The PDK used here is ASAP7 with modified .lib files: the timing, capacitance and power values were changed, while the .lef, .gds and wire RC files are unchanged. All results below are for the modified .lib, and differ from what the original PDK gives.

===== src/rtl/alu_op_scheduler_if.sv =====
// Bundle of requester, arithmetic-unit and response signals around alu_op_scheduler.
// Handshakes: a request transfers on req_valid[i] & req_ready[i]; a response transfers on rsp_valid & rsp_ready.
interface alu_op_scheduler_if #(
    parameter int NUM_REQ = 4,
    parameter int DATA_W  = 16
) ();
    localparam int ID_W = (NUM_REQ > 1) ? $clog2(NUM_REQ) : 1;

    logic [NUM_REQ-1:0]        req_valid;
    logic [2*NUM_REQ-1:0]      req_opc;
    logic [DATA_W*NUM_REQ-1:0] req_a;
    logic [DATA_W*NUM_REQ-1:0] req_b;
    logic [NUM_REQ-1:0]        req_ready;
    logic                      unit_start;
    logic [1:0]                unit_opc;
    logic [DATA_W-1:0]         unit_a;
    logic [DATA_W-1:0]         unit_b;
    logic                      unit_done;
    logic [2*DATA_W-1:0]       unit_result;
    logic                      rsp_valid;
    logic [ID_W-1:0]           rsp_id;
    logic [2*DATA_W-1:0]       rsp_result;
    logic                      rsp_err;
    logic                      rsp_ready;
    logic                      busy;

    modport slave (
        input  req_valid, req_opc, req_a, req_b, unit_done, unit_result, rsp_ready,
        output req_ready, unit_start, unit_opc, unit_a, unit_b,
        output rsp_valid, rsp_id, rsp_result, rsp_err, busy
    );

    modport master (
        output req_valid, req_opc, req_a, req_b, unit_done, unit_result, rsp_ready,
        input  req_ready, unit_start, unit_opc, unit_a, unit_b,
        input  rsp_valid, rsp_id, rsp_result, rsp_err, busy
    );
endinterface


===== src/rtl/alu_op_scheduler.sv =====
// Round-robin scheduler sharing one iterative arithmetic unit among NUM_REQ requesters,
// with one operation in flight, a done/timeout wait and a tagged response.
module alu_op_scheduler #(
    parameter int NUM_REQ = 4,
    parameter int DATA_W  = 16,
    parameter int TIMEOUT = 64
) (
    input  logic                   clk,
    input  logic                   rst,
    alu_op_scheduler_if.slave      bus,
    output logic [1:0]             dbg_state
);
    localparam int ID_W  = (NUM_REQ > 1) ? $clog2(NUM_REQ) : 1;
    localparam int CNT_W = $clog2(TIMEOUT) + 1;

    typedef enum logic [1:0] {
        IDLE  = 2'd0,
        ISSUE = 2'd1,
        WAIT  = 2'd2,
        RESP  = 2'd3
    } state_e;

    state_e              state_q, state_d;
    logic [ID_W-1:0]     rr_ptr_q, rr_ptr_d;
    logic [ID_W-1:0]     id_q, id_d;
    logic [1:0]          opc_q, opc_d;
    logic [DATA_W-1:0]   a_q, a_d;
    logic [DATA_W-1:0]   b_q, b_d;
    logic [CNT_W-1:0]    cnt_q, cnt_d;
    logic [2*DATA_W-1:0] result_q, result_d;
    logic                err_q, err_d;

    logic                found;
    logic [ID_W-1:0]     winner;
    logic [1:0]          win_opc;

    // First valid requester at or after rr_ptr, wrapping modulo NUM_REQ.
    always_comb begin : arbitrate
        found  = 1'b0;
        winner = '0;
        for (int k = 0; k < NUM_REQ; k++) begin
            if (!found && bus.req_valid[(int'(rr_ptr_q) + k) % NUM_REQ]) begin
                found  = 1'b1;
                winner = ID_W'((int'(rr_ptr_q) + k) % NUM_REQ);
            end
        end
        win_opc = bus.req_opc[2*int'(winner) +: 2];
    end

    always_comb begin : next_state
        state_d       = state_q;
        rr_ptr_d      = rr_ptr_q;
        id_d          = id_q;
        opc_d         = opc_q;
        a_d           = a_q;
        b_d           = b_q;
        cnt_d         = cnt_q;
        result_d      = result_q;
        err_d         = err_q;
        bus.req_ready = '0;
        unique case (state_q)
            IDLE: begin
                if (found && !rst) begin
                    bus.req_ready[winner] = 1'b1;
                    id_d     = winner;
                    opc_d    = win_opc;
                    a_d      = bus.req_a[int'(winner)*DATA_W +: DATA_W];
                    b_d      = bus.req_b[int'(winner)*DATA_W +: DATA_W];
                    rr_ptr_d = ID_W'((int'(winner) + 1) % NUM_REQ);
                    result_d = '0;
                    // Reserved opcode is answered directly without touching the unit.
                    if (win_opc == 2'b11) begin
                        err_d   = 1'b1;
                        state_d = RESP;
                    end else begin
                        err_d   = 1'b0;
                        state_d = ISSUE;
                    end
                end
            end
            ISSUE: begin
                cnt_d   = '0;
                state_d = WAIT;
            end
            WAIT: begin
                if (bus.unit_done) begin
                    result_d = bus.unit_result;
                    err_d    = 1'b0;
                    state_d  = RESP;
                end else if (cnt_q == CNT_W'(TIMEOUT - 1)) begin
                    result_d = '0;
                    err_d    = 1'b1;
                    state_d  = RESP;
                end else begin
                    cnt_d = cnt_q + 1'b1;
                end
            end
            RESP: begin
                if (bus.rsp_ready) state_d = IDLE;
            end
            default: state_d = IDLE;
        endcase
    end

    always_ff @(posedge clk) begin
        if (rst) begin
            state_q  <= IDLE;
            rr_ptr_q <= '0;
            id_q     <= '0;
            opc_q    <= '0;
            a_q      <= '0;
            b_q      <= '0;
            cnt_q    <= '0;
            result_q <= '0;
            err_q    <= 1'b0;
        end else begin
            state_q  <= state_d;
            rr_ptr_q <= rr_ptr_d;
            id_q     <= id_d;
            opc_q    <= opc_d;
            a_q      <= a_d;
            b_q      <= b_d;
            cnt_q    <= cnt_d;
            result_q <= result_d;
            err_q    <= err_d;
        end
    end

    assign bus.unit_start = (state_q == ISSUE);
    assign bus.unit_opc   = opc_q;
    assign bus.unit_a     = a_q;
    assign bus.unit_b     = b_q;
    assign bus.rsp_valid  = (state_q == RESP);
    assign bus.rsp_id     = (state_q == RESP) ? id_q : '0;
    assign bus.rsp_result = (state_q == RESP) ? result_q : '0;
    assign bus.rsp_err    = (state_q == RESP) ? err_q : 1'b0;
    assign bus.busy       = (state_q != IDLE);
    assign dbg_state      = state_q;
endmodule


===== src/flat_wrapper.sv =====
// flat-port wrapper written by rule: the top's interface ports become plain ports
module alu_op_scheduler_flat 
#(
    parameter int NUM_REQ = 4,
    parameter int DATA_W  = 16,
    parameter int TIMEOUT = 64
)
  (clk, rst, dbg_state, bus_req_valid, bus_req_opc, bus_req_a, bus_req_b, bus_unit_done, bus_unit_result, bus_rsp_ready, bus_req_ready, bus_unit_start, bus_unit_opc, bus_unit_a, bus_unit_b, bus_rsp_valid, bus_rsp_id, bus_rsp_result, bus_rsp_err, bus_busy);
  alu_op_scheduler_if #(.NUM_REQ(NUM_REQ), .DATA_W(DATA_W)) bus_i ();
  input  logic clk;
  input  logic rst;
  output logic [1:0] dbg_state;
  input wire logic [$bits(bus_i.req_valid)-1:0] bus_req_valid;
  input wire logic [$bits(bus_i.req_opc)-1:0] bus_req_opc;
  input wire logic [$bits(bus_i.req_a)-1:0] bus_req_a;
  input wire logic [$bits(bus_i.req_b)-1:0] bus_req_b;
  input wire logic [$bits(bus_i.unit_done)-1:0] bus_unit_done;
  input wire logic [$bits(bus_i.unit_result)-1:0] bus_unit_result;
  input wire logic [$bits(bus_i.rsp_ready)-1:0] bus_rsp_ready;
  output wire logic [$bits(bus_i.req_ready)-1:0] bus_req_ready;
  output wire logic [$bits(bus_i.unit_start)-1:0] bus_unit_start;
  output wire logic [$bits(bus_i.unit_opc)-1:0] bus_unit_opc;
  output wire logic [$bits(bus_i.unit_a)-1:0] bus_unit_a;
  output wire logic [$bits(bus_i.unit_b)-1:0] bus_unit_b;
  output wire logic [$bits(bus_i.rsp_valid)-1:0] bus_rsp_valid;
  output wire logic [$bits(bus_i.rsp_id)-1:0] bus_rsp_id;
  output wire logic [$bits(bus_i.rsp_result)-1:0] bus_rsp_result;
  output wire logic [$bits(bus_i.rsp_err)-1:0] bus_rsp_err;
  output wire logic [$bits(bus_i.busy)-1:0] bus_busy;
  assign bus_i.req_valid = bus_req_valid;
  assign bus_i.req_opc = bus_req_opc;
  assign bus_i.req_a = bus_req_a;
  assign bus_i.req_b = bus_req_b;
  assign bus_i.unit_done = bus_unit_done;
  assign bus_i.unit_result = bus_unit_result;
  assign bus_i.rsp_ready = bus_rsp_ready;
  assign bus_req_ready = bus_i.req_ready;
  assign bus_unit_start = bus_i.unit_start;
  assign bus_unit_opc = bus_i.unit_opc;
  assign bus_unit_a = bus_i.unit_a;
  assign bus_unit_b = bus_i.unit_b;
  assign bus_rsp_valid = bus_i.rsp_valid;
  assign bus_rsp_id = bus_i.rsp_id;
  assign bus_rsp_result = bus_i.rsp_result;
  assign bus_rsp_err = bus_i.rsp_err;
  assign bus_busy = bus_i.busy;
  alu_op_scheduler #(.NUM_REQ(NUM_REQ), .DATA_W(DATA_W), .TIMEOUT(TIMEOUT)) u_core (.clk(clk), .rst(rst), .bus(bus_i), .dbg_state(dbg_state));
endmodule

===== config.mk =====
export PLATFORM = asap7
export DESIGN_NAME = alu_op_scheduler_flat
export DESIGN_NICKNAME = d
export VERILOG_FILES = /design/src/rtl/alu_op_scheduler_if.sv /design/src/rtl/alu_op_scheduler.sv /design/src/flat_wrapper.sv
export SDC_FILE = /design/constraint.sdc
export NUM_CORES = 1
export LEC_CHECK = 0
export BC_NLDM_LIB_FILES = /design/modified/asap7sc7p5t_AO_RVT_FF_nldm_211120.lib /design/modified/asap7sc7p5t_INVBUF_RVT_FF_nldm_220122.lib /design/modified/asap7sc7p5t_OA_RVT_FF_nldm_211120.lib /design/modified/asap7sc7p5t_SIMPLE_RVT_FF_nldm_211120.lib /design/modified/asap7sc7p5t_SEQ_RVT_FF_nldm_220123.lib
export BUFFER_PORTS_ARGS = -buffer_cell BUFx2_ASAP7_75t_R
export CORE_MARGIN = 1
export CORE_UTILIZATION = 49
export CORNER = BC
export DETAILED_ROUTE_END_ITERATION = 10
export PLACE_DENSITY = 0.82
export SLEW_MARGIN = 20
export SYNTH_ARGS = -nofsm -noshare
export SYNTH_HDL_FRONTEND = slang
export SYNTH_SLANG_ARGS = --single-unit

===== constraint.sdc =====
# times in ps, capacitances in fF
create_clock -name clk -period 230 [get_ports clk]
set_clock_uncertainty 10 [all_clocks]
set_input_delay 23 -clock clk [delete_from_list [all_inputs] [get_ports clk]]
set_output_delay 23 -clock clk [all_outputs]
set_load 2 [all_outputs]

===== asap7_excerpts/config.mk =====
# Excerpt of asap7/config.mk
# A value set with ?= is a default, which the design's own settings replace.
export DONT_USE_CELLS          = *x1p*_ASAP7* *xp*_ASAP7*
export DONT_USE_CELLS          += SDF* ICG*
export IO_PLACER_H             ?= M4
export IO_PLACER_V             ?= M5
export PLACE_DENSITY ?= 0.60
export MIN_ROUTING_LAYER       ?= M2
export MIN_CLK_ROUTING_LAYER   ?= M4
export MAX_ROUTING_LAYER       ?= M7

===== asap7_excerpts/tech.lef =====
# Excerpt of asap7/lef/asap7_tech_1x_201209.lef
LAYER M1
  TYPE ROUTING ;
  DIRECTION VERTICAL ;
  PITCH 0.036 ;
  WIDTH 0.018 ;
END M1
LAYER M2
  TYPE ROUTING ;
  DIRECTION HORIZONTAL ;
  WIDTH 0.018 ;
  PITCH 0.045 0.036 ;
END M2
LAYER M3
  TYPE ROUTING ;
  DIRECTION VERTICAL ;
  PITCH 0.036 ;
  WIDTH 0.018 ;
END M3
LAYER M4
  TYPE ROUTING ;
  DIRECTION HORIZONTAL ;
  PITCH 0.048 ;
  WIDTH 0.024 ;
END M4
LAYER M5
  TYPE ROUTING ;
  DIRECTION VERTICAL ;
  PITCH 0.048 ;
  WIDTH 0.024 ;
END M5
LAYER M6
  TYPE ROUTING ;
  DIRECTION HORIZONTAL ;
  PITCH 0.064 ;
  WIDTH 0.032 ;
END M6
LAYER M7
  TYPE ROUTING ;
  DIRECTION VERTICAL ;
  PITCH 0.064 ;
  WIDTH 0.032 ;
  TYPE ROUTING ;
  DIRECTION VERTICAL ;
END M7
# Excerpt of asap7/lef/asap7sc7p5t_28_R_1x_220121a.lef
SITE asap7sc7p5t
  CLASS CORE ;
  SIZE 0.054 BY 0.270 ;
END asap7sc7p5t

===== asap7_excerpts/setRC.tcl =====
# Excerpt of asap7/setRC.tcl
# Resistance in kohm and capacitance in fF, per um of wire. Final timing uses extracted values instead.
set_layer_rc -layer M2 -resistance 4.62311E-02 -capacitance 1.84542E-01
set_layer_rc -layer M3 -resistance 3.63251E-02 -capacitance 1.53955E-01
set_layer_rc -layer M4 -resistance 2.03083E-02 -capacitance 1.89434E-01
set_layer_rc -layer M5 -resistance 1.93005E-02 -capacitance 1.71593E-01
set_layer_rc -layer M6 -resistance 1.18619E-02 -capacitance 1.76146E-01
set_layer_rc -layer M7 -resistance 1.25311E-02 -capacitance 1.47030E-01
set_wire_rc -signal -resistance 3.23151E-02 -capacitance 1.73323E-01
set_wire_rc -clock -resistance 5.13971E-02 -capacitance 1.44549E-01

===== asap7_excerpts/modified/cells.lib =====
/* modified .lib (not the original values) */
/* Excerpt of the modified library that the flow read. It holds, for a selection of cell families,
   the type with the most total area after synthesis of run 1. It also covers part of the worst
   setup path after synthesis of run 1. Delay tables are given for some arcs of that path, cut to
   the rows and columns near its slews and loads. Where several tables fit an arc's edges, the
   slowest sets its delay; tables that set no delay on this path are left out. The other tables are
   samples, cut to their first index points. All files have the units and conditions of the first.
   Other cells, attributes and tables are omitted. */
/* /design/modified/asap7sc7p5t_AO_RVT_FF_nldm_211120.lib (modified) */
library (asap7sc7p5t_AO_RVT_FF_nldm_211120) {
  delay_model : table_lookup;
  capacitive_load_unit (1,ff);
  leakage_power_unit : "1pW";
  time_unit : "1ps";
  voltage_unit : "1V";
  nom_voltage : 0.77;
  lu_table_template (delay_template_7x7_x1) {
    variable_1 : input_net_transition;
    variable_2 : total_output_net_capacitance;
  }
  cell (AO221x1_ASAP7_75t_R) {
    area : 0.1458;
    pin (Y) {
      direction : output;
      function : "(A1 * A2) + (B1 * B2) + (C)";
      timing () {
        related_pin : "C";
        timing_sense : positive_unate;
        timing_type : combinational;
        when : "(A1 * !A2 * B1 * !B2)";
        cell_fall (delay_template_7x7_x1) {
          index_1 ("5, 10, 20");
          index_2 ("1.44, 2.88, 5.76");
          values ( \
            "20.248, 23.9162, 30.2835", \
            "21.2232, 24.8892, 31.2582", \
            "23.1631, 26.8349, 33.2092" \
          );
        }
      }
    }
    pin (A1) {
      direction : input;
      capacitance : 0.59257;
    }
    pin (A2) {
      direction : input;
      capacitance : 0.55394;
    }
    pin (B1) {
      direction : input;
      capacitance : 0.644592;
    }
    pin (B2) {
      direction : input;
      capacitance : 0.607472;
    }
    pin (C) {
      direction : input;
      capacitance : 0.603886;
    }
  }
  cell (AOI21x1_ASAP7_75t_R) {
    area : 0.11664;
    leakage_power () {
      value : 73.5213;
    }
    pin (Y) {
      direction : output;
      function : "(!A1 * !B) + (!A2 * !B)";
    }
    pin (A1) {
      direction : input;
      capacitance : 1.40096;
    }
    pin (A2) {
      direction : input;
      capacitance : 1.23144;
    }
    pin (B) {
      direction : input;
      capacitance : 1.40303;
    }
  }
}
/* /design/modified/asap7sc7p5t_INVBUF_RVT_FF_nldm_220122.lib (modified) */
library (asap7sc7p5t_INVBUF_RVT_FF_nldm_211120) {
  lu_table_template (delay_template_7x7_x1) {
    variable_1 : input_net_transition;
    variable_2 : total_output_net_capacitance;
  }
  power_lut_template (power_template_7x7_x1) {
    variable_1 : input_transition_time;
    variable_2 : total_output_net_capacitance;
  }
  cell (BUFx2_ASAP7_75t_R) {
    area : 0.0729;
    leakage_power () {
      value : 55.6663;
    }
    pin (Y) {
      direction : output;
      function : "A";
    }
    pin (A) {
      direction : input;
      capacitance : 0.744384;
    }
  }
  cell (BUFx3_ASAP7_75t_R) {
    area : 0.08748;
    pin (Y) {
      direction : output;
      function : "A";
      timing () {
        related_pin : "A";
        timing_sense : positive_unate;
        timing_type : combinational;
        cell_rise (delay_template_7x7_x1) {
          index_1 ("5, 10, 20");
          index_2 ("5.76, 11.52");
          values ( \
            "10.8329, 14.3937", \
            "11.8351, 15.3909", \
            "13.6642, 17.1912" \
          );
        }
      }
    }
    pin (A) {
      direction : input;
      capacitance : 0.894632;
    }
  }
  cell (INVx1_ASAP7_75t_R) {
    area : 0.04374;
    leakage_power () {
      value : 19.2436;
    }
    pin (Y) {
      direction : output;
      function : "!A";
      timing () {
        related_pin : "A";
        timing_sense : negative_unate;
        timing_type : combinational;
        cell_rise (delay_template_7x7_x1) {
          index_1 ("5, 10");
          index_2 ("0.72, 1.44, 2.88");
          values ( \
            "4.47881, 6.18182, 9.51658", \
            "5.75337, 7.632, 10.9517" \
          );
        }
      }
      internal_power () {
        related_pin : "A";
        rise_power (power_template_7x7_x1) {
          index_1 ("5, 10");
          index_2 ("0.72, 1.44");
          values ( \
            "0.160797, 0.165606", \
            "0.15482, 0.157715" \
          );
        }
      }
    }
    pin (A) {
      direction : input;
      capacitance : 0.970877;
    }
  }
}
/* /design/modified/asap7sc7p5t_OA_RVT_FF_nldm_211120.lib (modified) */
library (asap7sc7p5t_OA_RVT_FF_nldm_211120) {
  lu_table_template (delay_template_7x7_x1) {
    variable_1 : input_net_transition;
    variable_2 : total_output_net_capacitance;
  }
  cell (OA21x2_ASAP7_75t_R) {
    area : 0.10206;
    leakage_power () {
      value : 66.3001;
    }
    pin (Y) {
      direction : output;
      function : "(A1 * B) + (A2 * B)";
    }
    pin (A1) {
      direction : input;
      capacitance : 0.674009;
    }
    pin (A2) {
      direction : input;
      capacitance : 0.706854;
    }
    pin (B) {
      direction : input;
      capacitance : 0.69359;
    }
  }
  cell (OAI21x1_ASAP7_75t_R) {
    area : 0.11664;
    pin (Y) {
      direction : output;
      function : "(!A1 * !A2) + (!B)";
      timing () {
        related_pin : "B";
        timing_sense : negative_unate;
        timing_type : combinational;
        when : "(!A1 * A2)";
        cell_rise (delay_template_7x7_x1) {
          index_1 ("5, 10, 20, 40");
          index_2 ("2.88, 5.76");
          values ( \
            "5.14966, 7.77628", \
            "6.28453, 8.93547", \
            "8.23827, 11.3066", \
            "10.9785, 15.0507" \
          );
        }
      }
    }
    pin (A1) {
      direction : input;
      capacitance : 1.35074;
    }
    pin (A2) {
      direction : input;
      capacitance : 1.17602;
    }
    pin (B) {
      direction : input;
      capacitance : 1.50299;
    }
  }
  cell (OAI22x1_ASAP7_75t_R) {
    area : 0.1458;
    pin (Y) {
      direction : output;
      function : "(!A1 * !A2) + (!B1 * !B2)";
      timing () {
        related_pin : "B2";
        timing_sense : negative_unate;
        timing_type : combinational;
        when : "(A1 * A2 * !B1)";
        cell_rise (delay_template_7x7_x1) {
          index_1 ("5, 10, 20");
          index_2 ("0.72, 1.44");
          values ( \
            "6.18255, 7.45606", \
            "7.18617, 8.46899", \
            "9.1003, 10.5958" \
          );
        }
      }
    }
    pin (A1) {
      direction : input;
      capacitance : 1.30543;
    }
    pin (A2) {
      direction : input;
      capacitance : 1.45536;
    }
    pin (B1) {
      direction : input;
      capacitance : 1.20379;
    }
    pin (B2) {
      direction : input;
      capacitance : 1.36169;
    }
  }
}
/* /design/modified/asap7sc7p5t_SIMPLE_RVT_FF_nldm_211120.lib (modified) */
library (asap7sc7p5t_SIMPLE_RVT_FF_nldm_250407) {
  lu_table_template (delay_template_7x7) {
    variable_1 : input_net_transition;
    variable_2 : total_output_net_capacitance;
  }
  power_lut_template (power_template_7x7) {
    variable_1 : input_transition_time;
    variable_2 : total_output_net_capacitance;
  }
  cell (AND2x2_ASAP7_75t_R) {
    area : 0.08748;
    cell_leakage_power : 67.6282;
    leakage_power () {
      value : 67.6282;
    }
    pin (Y) {
      direction : output;
      function : "(A * B)";
      timing () {
        related_pin : "A";
        timing_sense : positive_unate;
        timing_type : combinational;
        cell_rise (delay_template_7x7) {
          index_1 ("5, 10, 20");
          index_2 ("1.44, 2.88");
          values ( \
            "8.06289, 9.4435", \
            "8.60107, 9.98036", \
            "9.56153, 10.9481" \
          );
        }
      }
      internal_power () {
        related_pin : "B";
        rise_power (power_template_7x7) {
          index_1 ("5, 10");
          index_2 ("1.44, 2.88");
          values ( \
            "0.461979, 0.477406", \
            "0.454994, 0.468478" \
          );
        }
      }
    }
    pin (A) {
      direction : input;
      capacitance : 0.605114;
    }
    pin (B) {
      direction : input;
      capacitance : 0.617402;
    }
  }
  cell (NAND2x1_ASAP7_75t_R) {
    area : 0.08748;
    cell_leakage_power : 52.5764;
    leakage_power () {
      value : 52.5764;
    }
    pin (Y) {
      direction : output;
      function : "(!A) + (!B)";
      timing () {
        related_pin : "A";
        timing_sense : negative_unate;
        timing_type : combinational;
        cell_rise (delay_template_7x7) {
          index_1 ("5, 10, 20");
          index_2 ("0.72, 1.44");
          values ( \
            "5.42846, 6.83004", \
            "6.57579, 7.98574", \
            "8.60601, 10.2836" \
          );
        }
      }
    }
    pin (A) {
      direction : input;
      capacitance : 1.26241;
    }
    pin (B) {
      direction : input;
      capacitance : 1.26424;
    }
  }
  cell (NOR2x1_ASAP7_75t_R) {
    area : 0.08748;
    cell_leakage_power : 31.1936;
    leakage_power () {
      value : 31.1936;
    }
    pin (Y) {
      direction : output;
      function : "(!A * !B)";
      timing () {
        related_pin : "A";
        timing_sense : negative_unate;
        timing_type : combinational;
        cell_rise (delay_template_7x7) {
          index_1 ("5, 10");
          index_2 ("0.72, 1.44, 2.88");
          values ( \
            "4.66781, 5.96741, 8.50925", \
            "5.50625, 6.84733, 9.40188" \
          );
        }
      }
    }
    pin (A) {
      direction : input;
      capacitance : 1.1657;
    }
    pin (B) {
      direction : input;
      capacitance : 1.18148;
    }
  }
  cell (OR3x1_ASAP7_75t_R) {
    area : 0.08748;
    cell_leakage_power : 48.7805;
    leakage_power () {
      value : 48.7805;
    }
    pin (Y) {
      direction : output;
      function : "(A) + (B) + (C)";
      timing () {
        related_pin : "A";
        timing_sense : positive_unate;
        timing_type : combinational;
        cell_rise (delay_template_7x7) {
          index_1 ("5, 10");
          index_2 ("0.72, 1.44");
          values ( \
            "6.89002, 8.32561", \
            "7.86062, 9.29803" \
          );
        }
      }
    }
    pin (A) {
      direction : input;
      capacitance : 0.732138;
    }
    pin (B) {
      direction : input;
      capacitance : 0.686769;
    }
    pin (C) {
      direction : input;
      capacitance : 0.72382;
    }
  }
  cell (XNOR2x2_ASAP7_75t_R) {
    area : 0.16038;
    cell_leakage_power : 101.881;
    leakage_power () {
      value : 101.881;
    }
    pin (Y) {
      direction : output;
      function : "(A * B) + (!A * !B)";
      timing () {
        related_pin : "A";
        timing_sense : non_unate;
        timing_type : combinational;
        cell_rise (delay_template_7x7) {
          index_1 ("5, 10, 20");
          index_2 ("1.44, 2.88");
          values ( \
            "18.6618, 20.7024", \
            "19.7016, 21.7472", \
            "21.5216, 23.5645" \
          );
        }
      }
    }
    pin (A) {
      direction : input;
      capacitance : 1.51514;
    }
    pin (B) {
      direction : input;
      capacitance : 1.42008;
    }
  }
}
/* /design/modified/asap7sc7p5t_SEQ_RVT_FF_nldm_220123.lib (modified) */
library (asap7sc7p5t_SEQ_RVT_FF_nldm_220123) {
  lu_table_template (delay_template_7x7) {
    variable_1 : input_net_transition;
    variable_2 : total_output_net_capacitance;
  }
  power_lut_template (passive_power_template_7x1) {
    variable_1 : input_transition_time;
  }
  cell (DFFHQNx1_ASAP7_75t_R) {
    area : 0.2916;
    leakage_power () {
      value : 88.9118;
    }
    pin (QN) {
      direction : output;
      function : "IQN";
      timing () {
        related_pin : "CLK";
        timing_sense : non_unate;
        timing_type : rising_edge;
        cell_rise (delay_template_7x7) {
          index_1 ("5, 10");
          index_2 ("1.44, 2.88, 5.76");
          values ( \
            "31.8941, 36.5783, 44.4186", \
            "33.2126, 37.9021, 45.76" \
          );
        }
      }
    }
    pin (CLK) {
      direction : input;
      capacitance : 0.772575;
      internal_power () {
        when : "(!D * !QN)";
        fall_power (passive_power_template_7x1) {
          index_1 ("5, 10, 20");
          values ( \
            "0.605849, 0.600958, 0.596606" \
          );
        }
      }
    }
    pin (D) {
      direction : input;
      capacitance : 0.919598;
    }
    ff (IQN,IQNN) {
      clocked_on : "CLK";
      next_state : "!D";
    }
  }
}

(results with the modified .lib)
# == Word level (Yosys, flattened, before mapping) ==
# Cells that the tools add are included.
# totals
register_bits,80
latchBits,0
ram_bits,0
mem_bits_ro,0
in_bits,176
output_inout_bits,78
elab_cells,100
mem_count,0
# op_classes
n_addsub,5
n_mul,0
div,0
order_cmp,6
eq_ne,10
shift,3
n_mux,44
bitwise_logic,3
n_reduce_logical,20
# ops
operator,count
2-to-1 mux 32 bit,4
variable part select 64 x 7 -> 16 bit,2
one-hot mux 32 bit (2 select lines),1
2-to-1 mux 2 bit,10
2-to-1 mux 1 bit,17
2-to-1 mux 7 bit,2
one-hot mux 7 bit (2 select lines),1
"< comparator 3 x 4 -> 1 bit, second input constant",3
AND reduction 3 bit,3
binary-select mux 1 bit (select 2 bit),4
2-to-1 mux 4 bit,2
one-hot mux 2 bit (4 select lines),1
variable part select 8 x 4 -> 2 bit,1
"adder 7 x 1 -> 7 bit, second input constant",1
"equality test 7 x 6 -> 1 bit, second input constant",1
"equality test 2 bit, second input constant",3
"< comparator 2 x 3 -> 1 bit, second input constant",2
"inequality test 2 bit, second input constant",3
nonzero test 2 bit,3
OR reduction 2 bit,3
logical AND 1 bit,5
"adder 2 x 1 -> 2 bit, second input constant",2
"adder 2 bit, second input constant",2
logical NOT 1 bit,4
9 further kinds,11

# == Longest topological paths before layout ==
# Gate-level depths: netlist of run 1.
# logic_depth
depth_word,20
mapped_depth,9
depth_no_buf,7

# == Least setup slack after synthesis of run 1 ==
# Ideal clock, no wire load.
# synth_timing
path_type,reg-to-reg
from,register u_core.rr_ptr_q[1]
to,"register u_core.b_q[0], in the netlist u_core.bus.unit_b[0]"
setup_time_ps,12.8
arrival_ps,157.0
required_time_ps,207.2
slack_ps,50.2
stages_incl_launch_ff,10
path_buffers,3
period_less_slack_ps,179.8
cell_sequence,DFFHQNx1 > OAI21x1 > AO221x1 > OAI21x1 > BUFx3 > BUFx2 > BUFx2 > AOI21x1 > OAI22x1 > OA21x2
# synth_via
elab_chain_len,14
word_cells_on_any_way,31
classes_between,add/sub: 3; shift: 1; mux: 19; reduce/logical: 8
# synth_lines
element,line_no,rtl
from (decl),alu_op_scheduler.sv:24,"logic [ID_W-1:0] rr_ptr_q, rr_ptr_d;"
from (signal assigned),alu_op_scheduler.sv:118,rr_ptr_q <= rr_ptr_d;
"parallel branches: the longest is 14 deep, another holds adder 2 x 1 -> 2 bit",-,
to (signal assigned),alu_op_scheduler.sv:112,b_q <= '0;
to (signal assigned),alu_op_scheduler.sv:122,b_q <= b_d;
to (decl),alu_op_scheduler.sv:28,"logic [DATA_W-1:0] b_q, b_d;"
# Several ways; the timed one is not identified. The select of a mux whose other input is x is not followed.
# A chain may end at the register's enable or synchronous reset.

# == Worst setup path in the final report of run 1 ==
# layout_timing
from,register u_core.rr_ptr_q[0]
to,output bus_req_ready[0]
# layout_via
elab_chain_len,18
word_cells_on_any_way,36
classes_between,add/sub: 3; order compare: 2; mux: 23; reduce/logical: 8
# layout_lines
element,line_no,rtl
adder 2 x 1 -> 2 bit or binary-select mux 1 bit (select 2 bit) (tied branches),"alu_op_scheduler.sv:42, alu_op_scheduler.sv:44",
binary-select mux 1 bit (select 2 bit) or 2-to-1 mux 1 bit (tied branches),alu_op_scheduler.sv:42,if (!found && bus.req_valid[(int'(rr_ptr_q) + k) % NUM_REQ]) begin
2-to-1 mux 1 bit (not written as such),alu_op_scheduler.sv:42,
2-to-1 mux 1 bit (not written as such) or logical NOT 1 bit (tied branches),alu_op_scheduler.sv:42,
logical AND 1 bit,alu_op_scheduler.sv:42,
2-to-1 mux 1 bit,alu_op_scheduler.sv:42,
logical NOT 1 bit,alu_op_scheduler.sv:42,
logical AND 1 bit,alu_op_scheduler.sv:42,
[2 not listed],-,
logical AND 1 bit,alu_op_scheduler.sv:42,
2-to-1 mux 2 bit,alu_op_scheduler.sv:42,
< comparator 2 x 3 -> 1 bit (not written as such) or >= comparator 2 x 1 -> 1 bit (tied branches),alu_op_scheduler.sv:64,bus.req_ready[winner] = 1'b1;
logical AND 1 bit (not written as such),alu_op_scheduler.sv:64,
2-to-1 mux 1 bit (not written as such),alu_op_scheduler.sv:64,
demux 1 bit (select 2 bit),alu_op_scheduler.sv:64,
2-to-1 mux 4 bit (*),alu_op_scheduler.sv:63,if (found && !rst) begin
2-to-1 mux 4 bit (*),alu_op_scheduler.sv:61,unique case (state_q)
to (decl),flat_wrapper.sv:20,output wire logic [$bits(bus_i.req_ready)-1:0] bus_req_ready;
# Every way passes the cells marked *; elsewhere a longest branch is shown, timed or not. The select of a mux whose other input is x is not followed.

# == Use of the excerpt's cells after synthesis of run 1 ==
# synth_cells_by_type
cell_type,count,total_area_um2
DFFHQNx1,80,23.328
AND2x2,72,6.299
INVx1,97,4.243
AOI21x1,36,4.199
NOR2x1,41,3.587
BUFx2,42,3.062
OA21x2,28,2.858
OAI22x1,18,2.624
OAI21x1,20,2.333
OR3x1,25,2.187
NAND2x1,21,1.837
BUFx3,3,0.262
XNOR2x2,1,0.160
AO221x1,1,0.146
other types (18),123,13.778
all cells,608,70.903

# == Cell delays on the worst setup path before layout of run 1 ==
# Ideal clock, no wire load.
# synth_launch
path_type,reg-to-reg
launch_clk_at_ps,0.0
# synth_arcs
cell_type,arc,edge_in_out,in_slew_ps,fanout,load_fF,arc_delay_ps
DFFHQNx1,CLK->QN,rise->rise,0.0,5,4.79,40.4
OAI21x1,B->Y,rise->fall,31.4,1,0.60,7.3
AO221x1,C->Y,fall->fall,8.5,2,2.19,22.8
OAI21x1,B->Y,fall->rise,13.7,4,3.01,7.1
BUFx3,A->Y,rise->rise,16.1,10,9.43,15.2
BUFx2,A->Y,rise->rise,14.7,10,6.46,15.4
BUFx2,A->Y,rise->rise,14.8,10,12.30,20.7
AOI21x1,A2->Y,rise->fall,26.3,1,1.34,9.0
OAI22x1,B2->Y,fall->rise,11.6,1,0.67,7.4
OA21x2,A1->Y,rise->rise,12.5,1,0.92,11.6
# synth_capture
arrival_ps,157.0
required_time_ps,207.2
slack_ps,50.2

(results with the modified .lib)
==> summary.md, run 1 <==
| Metric | Value |
|---|---|
| Fin crit share | 0.953 |
| TritonRoute pass-1 iters | 4 |
| Starting Density | 0.498 |
| CTS tree | done |
| Seq pwr share | 0.307 |
| CORE AREA | between 100 and 150 um^2 |
| Multi-input logic area | just under 40 um^2 |
| Num rows | 44 |
| Cts repair resizes | 0 |
| First-pass GRT wire length | ~3.1 mm |
| TritonCTS Buffers | 9 |
| Yosys cell types | 32 |
| Antenna viol nets, final | 0 |
| Post-synth net total | 784 |
| CP Class | flip-flop to output port |
| Seq cells post-synth | 80 |
| Reg clk slew, reported paths | 17 ps |
| Routed wire per std cell | approximately 1.8 um |
| Worst skew pair latency | 34 ps |
| Leading area contributor after synthesis | DFFHQNx1 |
| Die Width | 14.0 um |
| # diodes | 0 |
| Placed Area | between 80 and 90 um^2 |
| NumNets Final | 1114 |
| FF/Latch Area | ~23 um^2 |
| M2 WL | approximately 610 um |
| Startpoint Class | flip-flop |
| Crit path arrival time | 186 ps |
| Int Power | 0.00120 W |
| F_max | around 4.6 GHz |
| WL final | roughly 1.9 mm |
| GP Congestion | between 0.5 and 0.6 |
| CP max stage delay | 43 ps |
| Clk pwr share | 0.161 |
| Leakage Power | about 40 nW |
| Crit path max-delay cell type | DFFHQNx1 |
| Top cells by area, synth | DFFHQNx1 33%, AND2x2 8.9%, INVx1 6.0% |
| Largest net degree at the start of global routing | 58 |
| Hold slack | just under 2 ps |
| # port buffers | approximately 250 |
| Finished Cell Area | just under 100 um^2 |
| Tot GR Track Use | 0.120 |
| Layout cell share with drive strength beyond 1 | 0.543 |
| DR top layer | M5 |
| YS warnings | 1 |
| Fin. Hold Viols | 0 |
| Number of global-route vias before repair | just under 7000 |
| Syn-to-layout area delta | 38.6% |
| CTS Root Cell | BUFx4 |
| Synth Cell Area | just over 70 um^2 |
| Pins Over Slew Limit | 0 |
| Fraction of registers with async set/reset | 0 |
| Synth Flop Type | DFFHQNx1 |
| Worst-margin pin slew | 115 ps |
| Crit path cell chain | AO221x1 > OA21x2 > AND3x1 > BUFx2 |
| Top cell type's share of synthesized area | 0.329 |
| Peak VDD IR | approximately 0.0075 V |
| Switching share of power | 0.466 |
| Hpwl dp | around 1.4 mm |
| Final Setup Violations | 0 |
| Gate Count Post-Synth | a little over 600 |
| Final Non-Filler Cells | slightly above 1000 |
| Comb power frac | 0.531 |
| RSZ-0062 raised after global routing | false |
| Grt ovf | 0 |
| Vias/cell | approximately 6.5 |
| Clock sink count | 80 |
| Final Critical Period | ~220 ps |
| Longest Clk Path Bufs | 2 |
| Drt initial violations | approximately 130 |
| Max_cap viols | 0 |
| Relative slew margins | 0.641 |
| Routed wl M4 | 297 um |
| Filler Cell Count | around 670 |
| Wire length on M3 | 866 um |
| Post-Place Cells | 914 |
| I/O Pins | around 250 |
| Count leader, synth | INVx1 |
| Chip height | about 14 um |
| CP Data Required Time | roughly 200 ps |
| Top post-synthesis cells by count | 97 x INVx1, 80 x DFFHQNx1, 72 x AND2x2 |
| CP Capture Type | output port |
| Setup TNS | 0 ps |
| Power per cell area | 22800 nW/um^2 |
| Avg Inst Size Synth | around 0.12 um^2 |
| Total die area | between 150 and 200 um^2 |
| DRC Markers | 0 |
| H-tree depth | 3 |
| Register area share after synthesis | 0.329 |
| Hold crit path type | input pin to flip-flop |
| Status | finished, final reports clean |
| DR vias | about 6700 |
| CP max FO | 23 |
| Switch Pwr | 0.00104 W |
==> worst max-delay path: cells and delay by family (launching register included) <==
kind	cells	cell delay (ps)
flip-flops	1	43
buffers and inverters	1	16
AO/OA/AOI/OAI	2	57
AND/OR/NAND/NOR	1	29
==> cell usage in the layout (no fill, tap or decap) <==
master / netlist / final
AND2x2: 72 / 72
AND2x4: 1 / 1
AND3x1: 8 / 8
AND5x1: 1 / 1
AO21x1: 27 / 27
AO21x2: 1 / 1
AO221x1: 1 / 1
AO22x1: 19 / 19
AO32x1: 34 / 34
AOI21x1: 36 / 36
BUFx2: 42 / 354
BUFx3: 3 / 12
BUFx4: 0 / 10
BUFx4f: 1 / 1
BUFx6f: 3 / 2
DFFHQNx1: 80 / 80
INVx1: 97 / 97
INVx2: 0 / 2
INVx4: 0 / 3
NAND2x1: 21 / 21
NAND2x2: 1 / 1
NOR2x1: 41 / 41
NOR2x2: 1 / 1
NOR3x1: 1 / 1
OA211x2: 16 / 16
OA21x2: 28 / 28
OA22x2: 2 / 2
OAI21x1: 20 / 20
OAI22x1: 18 / 18
OR2x2: 3 / 3
OR3x1: 25 / 25
OR3x4: 1 / 1
OR4x1: 2 / 2
OR5x2: 1 / 1
XNOR2x2: 1 / 1
==> metal layers <==
layer	up-vias	track usage
M1	2713	-
M5	0	0.0503
M3	515	0.232
M4	128	0.0691
M2	3366	0.239
M6	0	0
M7	-	0
==> registers in the layout, summed over array words and instances, names as in the netlist <==
register,cells
u_core.bus.unit_b,16
u_core.err_q,1
u_core.bus.unit_a,16
u_core.rr_ptr_q,2
u_core.bus.unit_opc,2
u_core.result_q,32
u_core.id_q,2
u_core.dbg_state,2
u_core.cnt_q,7
==> through the flow <==
stage | utilization | setup WS (ps) | total power, W
detailed placement | 0.628 | 38.4 | 0.00182
CTS | 0.690 | 13.2 | 0.00224
global route | 0.690 | 5.07 | 0.00232
global placement | 0.628 | 42.2 | 0.00180
floorplan | - | 50.2 | 0.00162
finish | 0.690 | 10.7 | 0.00224
==> worst paths after layout <==
path	start	slack, ps	endpoint	depth (start not counted)
worst max-delay path	u_core.rr_ptr_q[0]$_SDFFE_PP0P_	11	bus_req_ready[0]	4
worst min-delay path	bus_req_a[44]	2	u_core.bus.unit_a[12]$_SDFFE_PP0P_	5
worst max register to register	u_core.rr_ptr_q[1]$_SDFFE_PP0P_	28	u_core.bus.unit_a[7]$_SDFFE_PP0P_	8
worst min register to register	u_core.bus.unit_b[2]$_SDFFE_PP0P_	25	u_core.bus.unit_b[2]$_SDFFE_PP0P_	2
==> what timing repair did <==
item,CTS,global route
hold endpoints to repair,65,0
setup buffers,0,0
hold buffers,101,0
==> area by class of cell <==
cell class,count,share of cell area
multi-input combinational,382,0.402
timing repair buffer,368,0.276
sequential,80,0.237
inverter,97,0.0432
tap,88,0.0261
clock buffer,11,0.0116
clock inverter,5,0.00386
==> logic make-up (layout without fill, tap and decap cells) <==
logic type / after synthesis / after routing / synth area share
AO/OA/AOI/OAI: 202 / 202 / 0.328
AND/OR/NAND/NOR: 179 / 179 / 0.226
buffers and inverters: 146 / 481 / 0.115
flip-flops: 80 / 80 / 0.329
XOR/XNOR: 1 / 1 / 0.00226
==> power by group through the flow <==
stage / Combinational (W) / Sequential, W / Clock [W]
CTS: 0.00119 / 0.000689 / 0.000365
floorplan: 0.000931 / 0.000691 / 0
global placement: 0.00110 / 0.000702 / 0
global route: 0.00125 / 0.000695 / 0.000380
detailed placement: 0.00111 / 0.000704 / 0
finish: 0.00119 / 0.000689 / 0.000361
No activity file was read; power rests on OpenSTA's default activity.
==> inputs of run 2 (changes only) <==
--- a/config.mk
+++ b/config.mk
@@ -7,12 +7,13 @@
 export LEC_CHECK = 0
 export BC_NLDM_LIB_FILES = /design/modified/asap7sc7p5t_AO_RVT_FF_nldm_211120.lib /design/modified/asap7sc7p5t_INVBUF_RVT_FF_nldm_220122.lib /design/modified/asap7sc7p5t_OA_RVT_FF_nldm_211120.lib /design/modified/asap7sc7p5t_SIMPLE_RVT_FF_nldm_211120.lib /design/modified/asap7sc7p5t_SEQ_RVT_FF_nldm_220123.lib
 export BUFFER_PORTS_ARGS = -buffer_cell BUFx2_ASAP7_75t_R
+export CAP_MARGIN = 40
 export CORE_MARGIN = 1
-export CORE_UTILIZATION = 49
+export CORE_UTILIZATION = 35
 export CORNER = BC
 export DETAILED_ROUTE_END_ITERATION = 10
-export PLACE_DENSITY = 0.82
 export SLEW_MARGIN = 20
 export SYNTH_ARGS = -nofsm -noshare
 export SYNTH_HDL_FRONTEND = slang
 export SYNTH_SLANG_ARGS = --single-unit
+export TNS_END_PERCENT = 50
(results with the modified .lib)
==> run 2 against run 1 <==
  * First-iteration DRC count down 9.0%
  * Global-route usage down 2.8 points
  * Wire length up 5.4%
  * Critical path type unchanged
==> summary.md, run 2 (synthesized netlist as in run 1, its figures left out) <==
| Metric | Value |
|---|---|
| WHS Path Cells | 5 (unchanged) |
| H-tree depth | 3 (unchanged) |
| Reg clk slew, reported paths | 19 ps (+2 ps) |
| RSZ-0062 raised after global routing | false |
| Final Setup Violations | 0 (unchanged) |
| Crit path arrival time | 187 ps (about the same) |
| Chip height | 16.2 um (+16%) |
| Vias/cell | 6.15 (-5.6%) |
| CP Capture Type | output port |
| DRC Markers | 0 (unchanged) |
| Leakage Power | 40.3 nW (+1.7%) |
| Drt initial violations | 122 (-9.0%) |
| WL final | 2.00 mm (+5.4%) |
| Power per cell area | 22900 nW/um^2 (+0.36%) |
| Antenna viol nets, final | 0 (unchanged) |
| Filler Cell Count | 1089 (+63%) |
| Worst-margin pin slew | 110 ps (-4.85 ps) |
| CP max FO | 19 (-17%) |
| Most flop-heavy register | u_core.result_q |
| I/O Pins | 254 (unchanged) |
| Status | finished, final reports clean |
| Fin. Hold Viols | 0 (unchanged) |
| Routed wl M4 | 277 um (-6.7%) |
| Final Critical Period | 220 ps (+0.294 ps) |
| Hold wc startpoint | bus_req_b[38] |
| Reg2reg path depth | 7 (-1) |
| Routed wire per std cell | 1.88 um (+2.3%) |
| Syn-to-layout area delta | 41.4% |
| Post-layout util | 0.503 (-0.187) |
| Largest net degree at the start of global routing | 58 (unchanged) |
| Starting Density | 0.356 (-0.142) |
| GP Congestion | 0.560 (-2.8%) |
| Hpwl dp | 1.45 mm (+5.5%) |
| Tot GR Track Use | 0.0921 (-0.0282) |
| DR vias | 6533 (-2.8%) |
| Max reg flops | 32 (unchanged) |
| Relative slew margins | 0.656 (+0.0152) |
| Postcts setup bufs | 0 (unchanged) |
| Hold slack | 0.362 ps (-1.59 ps) |
| Fin crit share | 0.955 (+0.00128) |
| F_max | 4.55 GHz (-0.13%) |
| Most common cell after layout, fill and taps aside | BUFx2 |
| Wire length on M3 | 829 um (-4.3%) |
| Startpoint Class | flip-flop |
| Clock sink count | 80 (unchanged) |
| Total die area | 264 um^2 (+34%) |
| Grt ovf | 0 (unchanged) |
| # port buffers | 253 (unchanged) |
| Number of global-route vias before repair | 6404 (-6.2%) |
| CTS Root Cell | BUFx4 |
| Pins Over Slew Limit | 0 (unchanged) |
| First-pass GRT wire length | 3.13 mm (+0.81%) |
| CTS tree | done |
| Hold crit path type | input pin to flip-flop |
| Layout cell share with drive strength beyond 1 | 0.551 (+0.00820) |
| # diodes | 0 (unchanged) |
| TritonCTS Buffers | 9 (unchanged) |
| Peak VDD IR | 0.00597 V (-21%) |
| NumNets Final | 1129 (+1.3%) |
| CORE AREA | 199 um^2 (+40%) |
| Commonest cells after routing, fill and taps aside | 364 x BUFx2, 97 x INVx1, 79 x DFFHQNx1 |
| Max_cap viols | 0 (unchanged) |
| TritonRoute pass-1 iters | 3 (-1) |
| M2 WL | 781 um (+27%) |
| CP Data Required Time | 197 ps (about the same) |
| Worst skew pair latency | 35 ps (about the same) |
| Tot Pwr | 0.00229 W (+2.4%) |
| CP Class | flip-flop to output port |
| Die Width | 16.2 um (+16%) |
| Setup TNS | 0 ps (unchanged) |
| Worst Setup SP | u_core.rr_ptr_q[1]$_SDFFE_PP0P_ |
| Reg-to-reg startpoint | u_core.rr_ptr_q[1]$_SDFFE_PP0P_ |
| Longest Clk Path Bufs | 2 (unchanged) |
| Num rows | 52 (+18%) |
-- run 2: metrics by stage --
| step | area (um^2) | instances | worst slack (ps) |
|---|---|---|---|
| after CTS | 99.8 | 1056 | 5.67 |
| after global placement | 90.3 | 934 | 33.6 |
| after floorplan | 70.9 | 608 | 50.2 |
| after global routing | 100 | 1062 | 3.10 |
| final | 100 | 1062 | 10.5 |
| after detailed placement | 90.3 | 934 | 33.4 |
-- run 2: per-layer routing --
layer | track usage | share of wire | up-vias
M5 | 0.0365 | 0.056 | 2
M1 | - | - | 2745
M7 | 0 | 0 | -
M2 | 0.197 | 0.39 | 3267
M6 | 0 | 0 | 0
M4 | 0.0604 | 0.14 | 109
M3 | 0.161 | 0.41 | 410
-- run 2: critical path, stage by stage (launching register included) --
cell and delay [ps]:
DFFHQNx2 46, OA211x2 19, OAI21x1 28, AND3x1 30
BUFx2 16
-- run 2: path summary, 6_finish.rpt --
path,end,slack [ps]
worst max-delay path,bus_req_ready[1],10
worst min-delay path,u_core.bus.unit_b[6]$_SDFFE_PP0P_,0.4
worst max register to register,u_core.bus.unit_a[0]$_SDFFE_PP0P_,27
worst min register to register,u_core.bus.unit_a[14]$_SDFFE_PP0P_,25
-- run 2: cell type report --
cell class / instances / area [um^2] / share of cell area
clock buffer: 9 / 0.919 / 0.00916
tap: 104 / 3.03 / 0.0302
timing repair buffer: 382 / 28.3 / 0.282
clock inverter: 7 / 0.875 / 0.00872
multi-input combinational: 383 / 39.6 / 0.395
inverter: 97 / 4.24 / 0.0423
sequential: 80 / 23.3 / 0.233
-- run 2: timing repair --
item	in CTS	in global routing
endpoints found under the setup margin	1	1
gates resized for setup	0	2
cloned	1	0
hold endpoints to repair	65	6
pin swaps	1	0
hold buffers	105	6
-- run 2: power breakdown --
part	internal (W)	switching (W)	total, W
clock network	0.0000998	0.000297	0.000396
logic	0.000506	0.000704	0.00121
registers	0.000596	0.0000928	0.000689
total	0.00120	0.00109	0.00229
==> inputs of run 3 (changes only) <==
--- a/config.mk
+++ b/config.mk
@@ -5,6 +5,7 @@
 export SDC_FILE = /design/constraint.sdc
 export NUM_CORES = 1
 export LEC_CHECK = 0
+export ABC_AREA = 1
 export BC_NLDM_LIB_FILES = /design/modified/asap7sc7p5t_AO_RVT_FF_nldm_211120.lib /design/modified/asap7sc7p5t_INVBUF_RVT_FF_nldm_220122.lib /design/modified/asap7sc7p5t_OA_RVT_FF_nldm_211120.lib /design/modified/asap7sc7p5t_SIMPLE_RVT_FF_nldm_211120.lib /design/modified/asap7sc7p5t_SEQ_RVT_FF_nldm_220123.lib
 export BUFFER_PORTS_ARGS = -buffer_cell BUFx2_ASAP7_75t_R
 export CAP_MARGIN = 40
(results with the modified .lib)
==> run 3 against run 2 <==
  * Count of clock-buffer cells in the layout up 4
  * Global-route usage down 0.079 points
  * Hold slack better by 0.59 ps
  * Via count up 6.4%
  * Combinational power up 150%
  * Core utilization up 0.68 points
  * Sequential cell count unchanged
  * Fmax down 2.0%
==> summary.md, run 3 <==
| Metric | Value |
|---|---|
| CP Data Required Time | 197 ps (about the same) |
| Post-synth net total | 821 (+4.7%) |
| CP Capture Type | output port |
| TritonCTS Buffers | 9 (unchanged) |
| Register area share after synthesis | 0.315 (-0.0143) |
| Tot GR Track Use | 0.0913 (-0.000789) |
| Longest Clk Path Bufs | 2 (unchanged) |
| Hold crit path type | input pin to flip-flop |
| # port buffers | 253 (unchanged) |
| Chip height | 16.6 um (+2.0%) |
| Most flop-heavy register | u_core.result_q |
| Drt initial violations | 121 (-0.82%) |
| Crit path max-delay cell type | DFFHQNx1 |
| DR vias | 6951 (+6.4%) |
| Pins Over Slew Limit | 0 (unchanged) |
| Grt ovf | 0 (unchanged) |
| Crit path cell chain | BUFx5 > AND2x2 > NOR2x1 > AND2x2 > NOR2x1 > AND2x2 > OAI21x1 > BUFx12 > AND2x4 > AND2x2 > BUFx2 |
| Num rows | 53 (+1.9%) |
| Layout cell share with drive strength beyond 1 | 0.559 (+0.00791) |
| Filler Cell Count | 1131 (+3.9%) |
| CP max stage delay | 41 ps (-5 ps) |
| Status | finished, final reports clean |
| Reg2Reg Setup Slack | 8 ps (-19 ps) |
| Worst skew pair latency | 35 ps (about the same) |
| Critical path's top delay family | simple AND/OR/NAND/NOR gates |
| Total die area | 274 um^2 (+4.0%) |
| H-tree depth | 3 (unchanged) |
| Avg Inst Size Synth | 0.115 um^2 (-1.5%) |
| Top post-synthesis cells by count | 95 x INVx1, 85 x NOR2x1, 84 x AO21x1 |
| Compound-Gate Fraction of Synth Area | 0.361 (+0.0330) |
| RSZ-0062 raised after global routing | true |
| CTS tree | done |
| Count leader, synth | INVx1 |
| Fraction of registers with async set/reset | 0 (unchanged) |
| Hpwl dp | 1.53 mm (+5.3%) |
| Max_cap viols | 0 (unchanged) |
| Syn-to-layout area delta | 42.9% |
| Routed wire per std cell | 1.89 um (+0.52%) |
| Leading area contributor after synthesis | DFFHQNx1 |
| Commonest cells after routing, fill and taps aside | 364 x BUFx2, 94 x INVx1, 84 x AO21x1 |
| Leakage Power | 41.4 nW (+2.7%) |
| Vias/cell | 6.20 (+0.71%) |
| Most common cell after layout, fill and taps aside | BUFx2 |
| Gate Count Post-Synth | 645 (+6.1%) |
| GP Congestion | 0.570 (+1.9%) |
| Crit path arrival time | 191 ps (+5 ps) |
| Final Setup Violations | 0 (unchanged) |
| Final Critical Period | 224 ps (+4.57 ps) |
| Worst setup margin | 5.89 ps (-4.57 ps) |
| CTS Root Cell | BUFx4 |
| Clock sink count | 80 (unchanged) |
| Fin. Hold Viols | 0 (unchanged) |
| Reg clk slew, reported paths | 18 ps (about the same) |
| CORE AREA | 208 um^2 (+4.2%) |
| Max reg flops | 32 (unchanged) |
| CP Class | flip-flop to output port |
| Startpoint Class | flip-flop |
| Top cells by area, synth | DFFHQNx1 31%, NOR2x1 10%, AO21x1 9.9% |
| Fin crit share | 0.974 (+0.0199) |
| Setup WS pre-CTS | 21.6 ps (-11.8 ps) |
| Largest net degree at the start of global routing | 55 (-5.2%) |
| TritonRoute pass-1 iters | 4 (+1) |
| Starting Density | 0.357 (+0.00101) |
| Antenna viol nets, final | 0 (unchanged) |
| Setup TNS | 0 ps (unchanged) |
| Relative slew margins | 0.741 (+0.0842) |
| Fraction of the mapped netlist area in adder cells | 0 (unchanged) |
| F_max | 4.46 GHz (-2.0%) |
| Yosys cell types | 24 (-25%) |
| XOR/XNOR share of the synthesized area | 0 (-0.00226) |
| First-pass GRT wire length | 3.28 mm (+4.8%) |
| Worst-margin pin slew | 83.0 ps (-26.9 ps) |
| Synth Cell Area | 74.1 um^2 (+4.5%) |
| CP max FO | 6 (-13) |
| Die Width | 16.6 um (+2.0%) |
| NumNets Final | 1187 (+5.1%) |
| DRC Markers | 0 (unchanged) |
| Buffers & Inverters on Critical Path | 3 (+2) |
| WL final | 2.12 mm (+6.2%) |
| Combinational family with the most area after synthesis | compound AO/OA/AOI/OAI gates |
| YS warnings | 1 (unchanged) |
| Power per cell area | 40400 nW/um^2 (+77%) |
| Number of global-route vias before repair | 6622 (+3.4%) |
| # diodes | 0 (unchanged) |
| Most frequent cell on the critical path | AND2x2 |
| Peak VDD IR | 0.0110 V (+85%) |
| Simple-gate share of the synthesized area | 0.217 (-0.00945) |
| I/O Pins | 254 (unchanged) |
| Synth Flop Type | DFFHQNx1 |
| Seq cells post-synth | 80 (unchanged) |
| Top cell type's share of synthesized area | 0.315 (-0.0143) |
==> run 3: cell count changes after synthesis, moves of 6 or more <==
cell | previous run | this run
AND2x2 | 72 | 66
AO21x1 | 27 | 84
AO22x1 | 19 | 6
AO32x1 | 34 | 0
AOI211x1 | 0 | 13
AOI21x1 | 36 | 2
BUFx2 | 42 | 32
NAND2x1 | 21 | 12
NOR2x1 | 41 | 85
OA211x2 | 16 | 46
OAI21x1 | 20 | 40
OR3x1 | 25 | 0
==> run 3: worst min-delay path: stages <==
cell and delay [ps]:
BUFx2 7, AO21x1 11, OA211x2 16
==> run 3: cell type report <==
cell class	count	area, um^2	area share
multi-input cells	422	43.1	0.407
repair buffers	399	30.2	0.285
clock buffers	13	1.56	0.0147
well taps	106	3.09	0.0292
inverters	99	4.42	0.0417
clock inverters	3	0.277	0.00261
flip-flops and latches	80	23.3	0.220
==> run 3: metrics by stage <==
step | hold slack, ps | instance area, um^2 | power, W | std cells | utilization
final | 0.951 | 106 | 0.00428 | 1122 | 0.510
after global routing | 0.200 | 106 | 0.00446 | 1122 | 0.510
after CTS | 0.0719 | 104 | 0.00415 | 1100 | 0.499
after detailed placement | 20.4 | 94.3 | 0.00352 | 981 | 0.453
after global placement | 20.6 | 94.3 | 0.00353 | 981 | 0.453
after floorplan | 8.80 | 74.1 | 0.00317 | 645 | -
==> run 3: kinds of logic (layout without fill, tap and decap cells) <==
logic type	after synthesis	count (layout)
buf+inv	143	514
flops	80	80
compound gates	241	241
simple gates	181	181
==> run 3: report_power, final <==
group          switching (W)  leakage [nW]  internal [W]
combinational        0.00167          32.8       0.00131
clock               0.000267         0.925      0.000143
sequential          0.000159          7.65      0.000736
==> run 3: timing repair <==
| action | CTS | global route |
|---|---|---|
| hold buffers | 103 | 8 |
| hold endpoints to repair | 42 | 8 |
| setup buffers | 0 | 11 |
| setup endpoints to repair | 4 | 4 |
| pin swaps | 0 | 4 |
| gates cloned | 1 | 3 |
| resized for setup | 4 | 10 |
==> run 3: path summary, 6_finish.rpt <==
kind	from	cells after the start	endpoint
worst min register to register	u_core.bus.unit_opc[0]$_SDFFE_PP0P_	1	u_core.bus.unit_opc[0]$_SDFFE_PP0P_
worst min-delay path	bus_unit_result[25]	3	u_core.result_q[25]$_SDFFE_PP0P_
worst max-delay path	u_core.rr_ptr_q[0]$_SDFFE_PP0P_	11	bus_req_ready[0]
worst max register to register	u_core.rr_ptr_q[0]$_SDFFE_PP0P_	14	u_core.bus.unit_b[4]$_SDFFE_PP0P_
==> run 3: per-layer routing <==
layer  track usage  vias to the layer above  wire length, um
M7               0                        -                0
M6               0                        0                0
M5          0.0396                        0              121
M4          0.0556                      115              293
M3           0.149                      450              866
M2           0.210                     3516              842
M1               -                     2870                -
